<file path="src/rtl/mips_pkg.sv">
// Shared MIPS pipeline definitions: datapath widths, ALU op encodings and
// the decoded control bundle used by decode, id_ex_register and ex_mem_register.
package mips_pkg;

  localparam int DATA_W     = 32;
  localparam int REG_ADDR_W = 5;
  localparam int ALU_OP_W   = 4;
  localparam int SHAMT_W    = 5;

  // ALU operation encodings produced by the control decoder.
  typedef enum logic [ALU_OP_W-1:0] {
    ALU_ADD  = 4'h0,
    ALU_SUB  = 4'h1,
    ALU_AND  = 4'h2,
    ALU_OR   = 4'h3,
    ALU_XOR  = 4'h4,
    ALU_NOR  = 4'h5,
    ALU_SLT  = 4'h6,
    ALU_SLTU = 4'h7,
    ALU_SLL  = 4'h8,
    ALU_SRL  = 4'h9,
    ALU_SRA  = 4'hA,
    ALU_LUI  = 4'hB
  } alu_op_e;

  // Single-bit decoded control fields.
  typedef struct packed {
    logic reg_write;
    logic mem_read;
    logic mem_write;
    logic mem_to_reg;
    logic alu_src;
    logic reg_dst;
  } ctrl_bits_t;

  // Full control bundle as it travels down the pipe.
  typedef struct packed {
    ctrl_bits_t bits;
    alu_op_e    alu_op;
  } ctrl_t;

  localparam ctrl_bits_t CTRL_NOP = '0;

  // Strip every control bit that changes architectural state (register file
  // or memory), leaving the pure datapath-steering bits intact.
  function automatic ctrl_bits_t squash_side_effects(input ctrl_bits_t c);
    ctrl_bits_t r;
    r           = c;
    r.reg_write = 1'b0;
    r.mem_read  = 1'b0;
    r.mem_write = 1'b0;
    return r;
  endfunction

endpackage

</file>
<file path="src/rtl/hazard_detect.sv">
// Combinational load-use compare: an in-flight load whose destination matches
// either source of the instruction behind it. Also reused for branch-in-ID.
module hazard_detect
  import mips_pkg::*;
#(
  parameter int ADDR_W = REG_ADDR_W
) (
  input  logic              valid,
  input  logic              mem_read,
  input  logic [ADDR_W-1:0] load_rt,
  input  logic [ADDR_W-1:0] src_a,
  input  logic [ADDR_W-1:0] src_b,
  output logic              hazard
);

  logic dst_live;
  logic src_match;

  // $zero never carries a dependency, so a load targeting it is ignored.
  always_comb begin
    dst_live  = valid && mem_read && (load_rt != '0);
    src_match = (load_rt == src_a) || (load_rt == src_b);
    hazard    = dst_live && src_match;
  end

endmodule

</file>
<file path="src/rtl/id_ex_register.sv">
// ID/EX pipeline register with stall/flush, load-use hazard detect and a
// saturating bubble counter for performance debug.
module id_ex_register
  import mips_pkg::*;
#(
  parameter int DATA_WIDTH     = DATA_W,
  parameter int REG_ADDR_WIDTH = REG_ADDR_W,
  parameter int ALU_OP_WIDTH   = ALU_OP_W,
  parameter int CNT_WIDTH      = 16
) (
  input  logic                      clk,
  input  logic                      rst,
  input  logic                      stall,
  input  logic                      flush,
  input  logic                      id_valid,
  input  logic [DATA_WIDTH-1:0]     id_pc_plus4,
  input  logic [DATA_WIDTH-1:0]     id_rs_data,
  input  logic [DATA_WIDTH-1:0]     id_rt_data,
  input  logic [DATA_WIDTH-1:0]     id_ext_imm,
  input  logic [REG_ADDR_WIDTH-1:0] id_rs,
  input  logic [REG_ADDR_WIDTH-1:0] id_rt,
  input  logic [REG_ADDR_WIDTH-1:0] id_rd,
  input  logic [4:0]                id_shamt,
  input  logic                      id_reg_write,
  input  logic                      id_mem_read,
  input  logic                      id_mem_write,
  input  logic                      id_mem_to_reg,
  input  logic                      id_alu_src,
  input  logic                      id_reg_dst,
  input  logic [ALU_OP_WIDTH-1:0]   id_alu_op,
  output logic                      ex_valid,
  output logic [DATA_WIDTH-1:0]     ex_pc_plus4,
  output logic [DATA_WIDTH-1:0]     ex_rs_data,
  output logic [DATA_WIDTH-1:0]     ex_rt_data,
  output logic [DATA_WIDTH-1:0]     ex_ext_imm,
  output logic [REG_ADDR_WIDTH-1:0] ex_rs,
  output logic [REG_ADDR_WIDTH-1:0] ex_rt,
  output logic [REG_ADDR_WIDTH-1:0] ex_rd,
  output logic [4:0]                ex_shamt,
  output logic                      ex_reg_write,
  output logic                      ex_mem_read,
  output logic                      ex_mem_write,
  output logic                      ex_mem_to_reg,
  output logic                      ex_alu_src,
  output logic                      ex_reg_dst,
  output logic [ALU_OP_WIDTH-1:0]   ex_alu_op,
  output logic                      load_use_hazard,
  output logic [CNT_WIDTH-1:0]      bubble_count
);

  logic                      valid_d,  valid_q;
  logic [DATA_WIDTH-1:0]     pc_d,     pc_q;
  logic [DATA_WIDTH-1:0]     rs_data_d, rs_data_q;
  logic [DATA_WIDTH-1:0]     rt_data_d, rt_data_q;
  logic [DATA_WIDTH-1:0]     imm_d,    imm_q;
  logic [REG_ADDR_WIDTH-1:0] rs_d,     rs_q;
  logic [REG_ADDR_WIDTH-1:0] rt_d,     rt_q;
  logic [REG_ADDR_WIDTH-1:0] rd_d,     rd_q;
  logic [4:0]                shamt_d,  shamt_q;
  ctrl_bits_t                ctrl_d,   ctrl_q;
  logic [ALU_OP_WIDTH-1:0]   alu_op_d, alu_op_q;
  logic [CNT_WIDTH-1:0]      cnt_d,    cnt_q;

  ctrl_bits_t id_ctrl;

  // Gather the decoded control bits; an invalid slot must not write anything.
  always_comb begin
    id_ctrl.reg_write  = id_reg_write;
    id_ctrl.mem_read   = id_mem_read;
    id_ctrl.mem_write  = id_mem_write;
    id_ctrl.mem_to_reg = id_mem_to_reg;
    id_ctrl.alu_src    = id_alu_src;
    id_ctrl.reg_dst    = id_reg_dst;
    if (!id_valid) id_ctrl = squash_side_effects(id_ctrl);
  end

  // Next-state selection: flush beats stall beats load.
  always_comb begin
    valid_d   = valid_q;
    pc_d      = pc_q;
    rs_data_d = rs_data_q;
    rt_data_d = rt_data_q;
    imm_d     = imm_q;
    rs_d      = rs_q;
    rt_d      = rt_q;
    rd_d      = rd_q;
    shamt_d   = shamt_q;
    ctrl_d    = ctrl_q;
    alu_op_d  = alu_op_q;
    cnt_d     = cnt_q;
    if (flush) begin
      valid_d   = 1'b0;
      pc_d      = '0;
      rs_data_d = '0;
      rt_data_d = '0;
      imm_d     = '0;
      rs_d      = '0;
      rt_d      = '0;
      rd_d      = '0;
      shamt_d   = '0;
      ctrl_d    = CTRL_NOP;
      alu_op_d  = '0;
      // Saturate rather than wrap so a long run never reads as "few bubbles".
      if (cnt_q != '1) cnt_d = cnt_q + CNT_WIDTH'(1);
    end else if (!stall) begin
      valid_d   = id_valid;
      pc_d      = id_pc_plus4;
      rs_data_d = id_rs_data;
      rt_data_d = id_rt_data;
      imm_d     = id_ext_imm;
      rs_d      = id_rs;
      rt_d      = id_rt;
      rd_d      = id_rd;
      shamt_d   = id_shamt;
      ctrl_d    = id_ctrl;
      alu_op_d  = id_alu_op;
    end
  end

  // Pipeline state; reset presents a bubble and clears the debug counter.
  always_ff @(posedge clk or posedge rst) begin
    if (rst) begin
      valid_q   <= 1'b0;
      pc_q      <= '0;
      rs_data_q <= '0;
      rt_data_q <= '0;
      imm_q     <= '0;
      rs_q      <= '0;
      rt_q      <= '0;
      rd_q      <= '0;
      shamt_q   <= '0;
      ctrl_q    <= CTRL_NOP;
      alu_op_q  <= '0;
      cnt_q     <= '0;
    end else begin
      valid_q   <= valid_d;
      pc_q      <= pc_d;
      rs_data_q <= rs_data_d;
      rt_data_q <= rt_data_d;
      imm_q     <= imm_d;
      rs_q      <= rs_d;
      rt_q      <= rt_d;
      rd_q      <= rd_d;
      shamt_q   <= shamt_d;
      ctrl_q    <= ctrl_d;
      alu_op_q  <= alu_op_d;
      cnt_q     <= cnt_d;
    end
  end

  // Outputs come straight from flops; no id_* input reaches ex_* in the same cycle.
  always_comb begin
    ex_valid      = valid_q;
    ex_pc_plus4   = pc_q;
    ex_rs_data    = rs_data_q;
    ex_rt_data    = rt_data_q;
    ex_ext_imm    = imm_q;
    ex_rs         = rs_q;
    ex_rt         = rt_q;
    ex_rd         = rd_q;
    ex_shamt      = shamt_q;
    ex_reg_write  = ctrl_q.reg_write;
    ex_mem_read   = ctrl_q.mem_read;
    ex_mem_write  = ctrl_q.mem_write;
    ex_mem_to_reg = ctrl_q.mem_to_reg;
    ex_alu_src    = ctrl_q.alu_src;
    ex_reg_dst    = ctrl_q.reg_dst;
    ex_alu_op     = alu_op_q;
    bubble_count  = cnt_q;
  end

  hazard_detect #(
    .ADDR_W (REG_ADDR_WIDTH)
  ) u_hazard (
    .valid    (valid_q),
    .mem_read (ctrl_q.mem_read),
    .load_rt  (rt_q),
    .src_a    (id_rs),
    .src_b    (id_rt),
    .hazard   (load_use_hazard)
  );

endmodule

</file>
<file path="config.mk">
export PLATFORM = ihp-sg13g2
export DESIGN_NAME = id_ex_register
export DESIGN_NICKNAME = d
export VERILOG_FILES = /design/src/rtl/mips_pkg.sv /design/src/rtl/hazard_detect.sv /design/src/rtl/id_ex_register.sv
export SDC_FILE = /design/constraint.sdc
export NUM_CORES = 1
export LEC_CHECK = 0
export BUFFER_PORTS_ARGS = -buffer_cell sg13g2_buf_2
export CAP_MARGIN = 15
export CELL_PAD_IN_SITES_DETAIL_PLACEMENT = 0
export CELL_PAD_IN_SITES_GLOBAL_PLACEMENT = 1
export CORE_MARGIN = 35
export CORE_UTILIZATION = 41
export CTS_BUF_LIST = sg13g2_buf_8 sg13g2_buf_16
export DETAILED_ROUTE_END_ITERATION = 12
export PLACE_DENSITY = 0.93
export SKIP_CTS_REPAIR_TIMING = 1
export SLEW_MARGIN = 20
export SYNTH_ARGS = -nofsm -noshare
export SYNTH_HDL_FRONTEND = slang
export SYNTH_HIERARCHICAL = 1
export SYNTH_SLANG_ARGS = --single-unit
</file>
<file path="constraint.sdc">
create_clock -name clk -period 8.8 [get_ports clk]
set_input_delay 0.88 -clock clk [delete_from_list [all_inputs] [get_ports clk]]
set_output_delay 0.88 -clock clk [all_outputs]
set_load 0.02 [all_outputs]
</file>
==> flow_summary.yaml, run 1 <==
grt:
  antenna_found_initial: 0
  grt_usage_pct: 8.05
  grt_remaining_overflow: 0
  grt_pass1_wl_um: 58000
  grt_max_degree: 17
  grt_pass1_vias: 7326
worst_setup_path:
  critical_path_required_ns: 7.92
  timing.rr.end: "bubble_count[12]$_DFFE_PP0P_"
  critical-path-slowest-cell: "buf_2"
  cpLargestDelayFamily: "buffers and inverters"
  start_kind: "input pin"
  critical_path_arrival_ns: 1.47
  crit_buf_inv: 2
  reg2reg_from: "bubble_count[1]$_DFFE_PP0P_"
  slowest_delay_ns: 0.12
  crit_top_cell: "buf_2"
  reg2reg_depth: 4
  crit_cells: 6
  cp_max_fo: 2
  path_class: "in -> out"
  crit_chain: "buf_2 > xor2_1 > nor3_2 > nand3_1 > a21oi_1 > buf_2"
  rrSetupSlack_ns: 7.65
  worst_setup_path_end_kind: "primary output"
die:
  initial_core_util_pct: 42.5
  num_rows: 47
  coreArea_um2: 32700
  n_tap_cell: 0
  ios: 339
  dieArea_um2: 64500
  die_w_um: 254
  die_h_um: 254
place:
  place_area_um2: 17300
  port_buffers: 338
  place.gp.congestion: 0.593
  dp_hpwl_um: 34000
layout:
  fin_util_pct: 57.7
  area_growth_pct: 35.8
  multi_input_area_um2: 4840
  diodes: 0
  fin_nets: 1385
  seq_area_um2: 8570
  nFillCells: 1767
  drive_gt1_share_pct: 31.7
  finalInstanceArea_um2: 18800
yosys:
  yosysWarnings: 4
  synth_nets: 949
  synth_top_area_share_pct: 61.8
  synth.distinct_cells: 25
  synth-seq-cells: 175
  yosysTopAreaCell: "dfrbpq_1"
  ys.flop_type: "dfrbpq_1"
  yosysMostFrequentCell: "dfrbpq_1"
  synth_area_leaders: "dfrbpq_1 (62%), a21oi_1 (11%), nand2b_1 (10%)"
  synth_cells: 786
  netlist_area_um2: 13900
  synthTopCellsByCount: "dfrbpq_1 (175), a21oi_1 (166), nand2_1 (160)"
  ys_seq_area_share_pct: 61.8
  syn_area_per_cell_um2: 17.7
drt:
  drc: 0
  postRouteAntennaNets: 0
  totalWireLength_um: 40600
  drt_iter0_markers: 359
  routed-via-count: 6990
  vias_per_cell: 5.66
  routedWlPerCell_um: 32.8
  first_pass_iters: 4
timing:
  setup_viol: 0
  tightestPinTransition_ns: 0.267
  relSlewSlack_pct: 89.4
  tns_ns: 0
  finClkSkew_ns: 0.00150
  drv_fanout: 1
  min_period_over_period_pct: 26.8
  hold_viol: 0
  drv_slew: 0
  rsz0062_at_grt: "no"
  period_needed_ns: 2.35
  fmax_mhz: 425
clocking:
  clock_latency_ns: 0.37
  cts_buffer_depth: 3
  cts_root_buffer: "buf_8"
  cts.sink_count: 175
  path_clk_slew_ns: 0.02
  cts_buffers: 49
  cts.htree.levels: 5
  cts_tree: "done"
status:
  failed_checks: "max-fanout violations"
  status: "complete, but fails checks"
power:
  leakagePower_nw: 991
  vdd.ir_drop.worst_v: 0.00149
  p_per_area_nw_per_um2: 115
min_path:
  hp-start: "ex_ext_imm[15]$_DFFE_PP0P_"
  hold_path_class: "reg -> reg"
  holdPathEnd: "ex_ext_imm[15]$_DFFE_PP0P_"
  min_delay_path_depth: 2
flow_run:
  cap_violations: 0
[layout by cell type (no fill, tap or decap), drive strengths merged]
cell / count
xor2: 8
nand3b: 4
nand4: 7
nand3: 9
nand2: 160
mux2: 2
nor4: 2
nor2b: 6
a21oi: 166
o21ai: 1
nor3: 3
and4: 1
xnor2: 6
a22oi: 3
nor2: 9
and3: 2
inv: 22
buf: 490
dfrbpq: 175
nand2b: 156
and2: 2
or4: 1
[per-layer routing]
layer   vias to the layer above  track usage, %  wire (um)  share of wire, %
Metal5                        -               0          0                 0
Metal4                        0               0        586               1.4
Metal3                       83            12.5      17700                44
Metal2                     3306            20.5      22300                55
Metal1                     3601               -          -                 -
[report_power, final]
group,total (mW),internal (mW),switching (mW)
combinational,0.195,0.0829,0.112
clock,0.802,0.544,0.257
sequential,1.17,1.14,0.0278
total,2.17,1.77,0.397
[cells by family after synthesis]
kind of cell	count (synthesis)	share of synthesized area [%]
AO/OA/AOI/OAI	170	11.2
buffers and inverters	63	3.36
AND/OR/NAND/NOR	362	22.0
multiplexers	2	0.261
flip-flops	175	61.8
XOR/XNOR	14	1.46
[how the worst max path moves through the flow]
| stage | end | startpoint |
|---|---|---|
| after floorplan | bubble_count[0]$_DFFE_PP0P_ | rst |
| after global placement | ex_pc_plus4[27]$_DFFE_PP0P_ | rst |
| after detailed placement | ex_pc_plus4[23]$_DFFE_PP0P_ | rst |
| after CTS | load_use_hazard | id_rs[2] |
| after global routing | load_use_hazard | id_rs[2] |
| final | load_use_hazard | id_rs[0] |
[per-stage QoR]
step	std cells	power, mW	hold slack [ns]	worst slack [ns]
after detailed placement	1171	1.37	0.286	6.29
after global routing	1235	2.23	0.306	6.40
after global placement	1171	1.37	0.281	6.33
after floorplan	786	1.28	0.333	4.74
after CTS	1235	2.18	0.293	6.45
final	1235	2.17	0.291	6.45
[layout make-up]
class,instances,area share [%]
flip-flops and latches,175,45.5
clock buffers,49,7.98
inverters,7,0.202
repair buffers,441,20.2
clock inverters,15,0.433
multi-input cells,548,25.7
[worst min-delay path, cell delays in order (launching register included)]
cell and delay, ns:
dfrbpq_1 0.17, nand2_1 0.03, a21oi_1 0.05
Note: power is estimated with default switching activity, not from simulation.
==> run 2, diff against run 1 <==
--- a/config.mk
+++ b/config.mk
@@ -10,10 +10,10 @@
 export CELL_PAD_IN_SITES_DETAIL_PLACEMENT = 0
 export CELL_PAD_IN_SITES_GLOBAL_PLACEMENT = 1
 export CORE_MARGIN = 35
-export CORE_UTILIZATION = 41
+export CORE_UTILIZATION = 38
 export CTS_BUF_LIST = sg13g2_buf_8 sg13g2_buf_16
 export DETAILED_ROUTE_END_ITERATION = 12
-export PLACE_DENSITY = 0.93
+export PLACE_DENSITY = 0.87
 export SKIP_CTS_REPAIR_TIMING = 1
 export SLEW_MARGIN = 20
 export SYNTH_ARGS = -nofsm -noshare
==> constraint.sdc (replaced) <==
create_clock -name clk -period 2.4 [get_ports clk]
set_input_delay 0.24 -clock clk [delete_from_list [all_inputs] [get_ports clk]]
set_output_delay 0.24 -clock clk [all_outputs]
set_load 0.02 [all_outputs]
==> run 2 against run 1 <==
The flow still finishes with violations (max-fanout violations). Highest routed layer is now Metal5. Global-route usage fell by 0.27 points. Cell area rose by 0.34%. First-iteration DRC count fell by 6.4%. Non-clock buffer count rose by 7. Sequential cell count did not move. Clock skew rose by 0.0027 ns. Utilization fell by 4.3 points. Sequential share of layout area fell by 0.15 points. Wire length rose by 2.8%.
==> flow_summary.yaml, run 2 (synthesis gave the netlist of run 1 again) <==
status:
  status: "complete, but fails checks"
  failed_checks: "max-fanout violations"
layout:
  final_cell_mix: "buf_2 (344), dfrbpq_1 (175), a21oi_1 (166), nand2_1 (160), nand2b_1 (156)"
  fin_nets: 1392
  diodes: 0
  fin_util_pct: 53.5
  area_growth_pct: 36.3
  drive_gt1_share_pct: 32.0
  nFillCells: 1999
  final_common_cell: "buf_2"
power:
  p_per_area_nw_per_um2: 421
  vdd.ir_drop.worst_v: 0.00866
  power_mw: 7.96
  leakagePower_nw: 1150
place:
  port_buffers: 338
  dp_worst_setup_slack_ns: 1.10
  dp_hpwl_um: 34900
  place.gp.congestion: 0.583
drt:
  vias_per_cell: 5.63
  drc: 0
  postRouteAntennaNets: 0
  drt-metal2-wl_um: 23300
  totalWireLength_um: 41700
  drt_iter0_markers: 336
  dr_wl_metal4_um: 697
  first_pass_iters: 4
  routed-via-count: 6994
  wl_metal3_um: 17700
  routedWlPerCell_um: 33.6
grt:
  grt_pass1_wl_um: 59200
  grt_pass1_vias: 7397
  antenna_found_initial: 0
  grt_max_degree: 17
  grt_usage_pct: 7.78
  grt_remaining_overflow: 0
clocking:
  cts.sink_count: 175
  cts_tree: "done"
  cts_buffers: 49
  clock_latency_ns: 0.37
  cts_root_buffer: "buf_8"
  cts.htree.levels: 5
  cts_buffer_depth: 3
  path_clk_slew_ns: 0.03
worst_setup_path:
  start_kind: "register"
  critical-path-slowest-cell: "nor4_1"
  crit_cells: 5
  slowest_delay_ns: 0.24
  cp_max_fo: 5
  worst_setup_path_end_kind: "primary output"
  critical_path_arrival_ns: 1.14
  cpLargestDelayFamily: "simple AND/OR/NAND/NOR gates"
  crit_buf_inv: 1
  crit_chain: "nor4_1 > nand2b_1 > nand3_1 > a21oi_1 > buf_2"
  critical_path_required_ns: 2.16
  reg2reg_depth: 4
  path_class: "reg -> out"
die:
  initial_core_util_pct: 39.2
  die_w_um: 261
  ios: 339
  num_rows: 49
  dieArea_um2: 68200
  coreArea_um2: 35400
  die_h_um: 261
  n_tap_cell: 0
timing:
  tightestPinTransition_ns: 0.271
  tns_ns: 0
  relSlewSlack_pct: 89.2
  drv_fanout: 1
  fmax_mhz: 722
  finClkSkew_ns: 0.00422
  rsz0062_at_grt: "no"
  setup_viol: 0
  min_period_over_period_pct: 57.7
  fin_ws_ns: 1.02
  hold_viol: 0
  period_needed_ns: 1.38
  drv_slew: 0
min_path:
  min_delay_path_depth: 3
  hold_path_class: "in -> reg"
flow_run:
  cap_violations: 0
-- run 2: worst paths after layout --
check	start	end	slack, ns
worst max-delay path	ex_rt[0]$_DFFE_PP0P_	load_use_hazard	1.02
worst min-delay path	id_rs_data[5]	ex_rs_data[5]$_DFFE_PP0P_	0.05
worst max register to register	bubble_count[0]$_DFFE_PP0P_	bubble_count[12]$_DFFE_PP0P_	1.21
worst min register to register	ex_rs_data[5]$_DFFE_PP0P_	ex_rs_data[5]$_DFFE_PP0P_	0.29
max in group asynchronous	rst	ex_ext_imm[9]$_DFFE_PP0P_	1.55
min in group asynchronous	rst	ex_rt_data[7]$_DFFE_PP0P_	0.17
-- run 2: area by class of cell --
cell class | instances | area (um^2) | share of cell area [%]
clock buffer | 49 | 1500 | 7.95
timing repair buffer | 448 | 3880 | 20.5
inverter | 7 | 39.9 | 0.211
clock inverter | 15 | 81.6 | 0.432
multi-input combinational | 548 | 4840 | 25.6
sequential | 175 | 8570 | 45.3
-- run 2: report_power, final --
group          switching, mW  internal [mW]  total [mW]
Combinational          0.413          0.307       0.720
Sequential             0.102           4.18        4.28
Clock                  0.963           2.00        2.96
-- run 2: metrics by stage --
step	hold WS [ns]	instances	area, um^2
after detailed placement	0.286	1178	17300
final	0.0515	1242	18900
after global routing	0.0203	1242	18900
after CTS	0.0283	1242	18900
after floorplan	0.333	786	13900
after global placement	0.282	1178	17300
-- run 2: per-layer routing --
metal	vias to the layer above	GRT usage (%)	part of all wire (%)
Metal5	-	0	0.043
Metal4	5	0.0988	1.7
Metal3	96	12.0	42
Metal2	3278	19.8	56
Metal1	3615	-	-
-- run 2: worst reg2reg max path, stage by stage (launching register included) --
cell	delay [ns]
dfrbpq_1	0.25
nand4_1	0.24
nor3_2	0.28
nand3_1	0.16
mux2_1	0.14
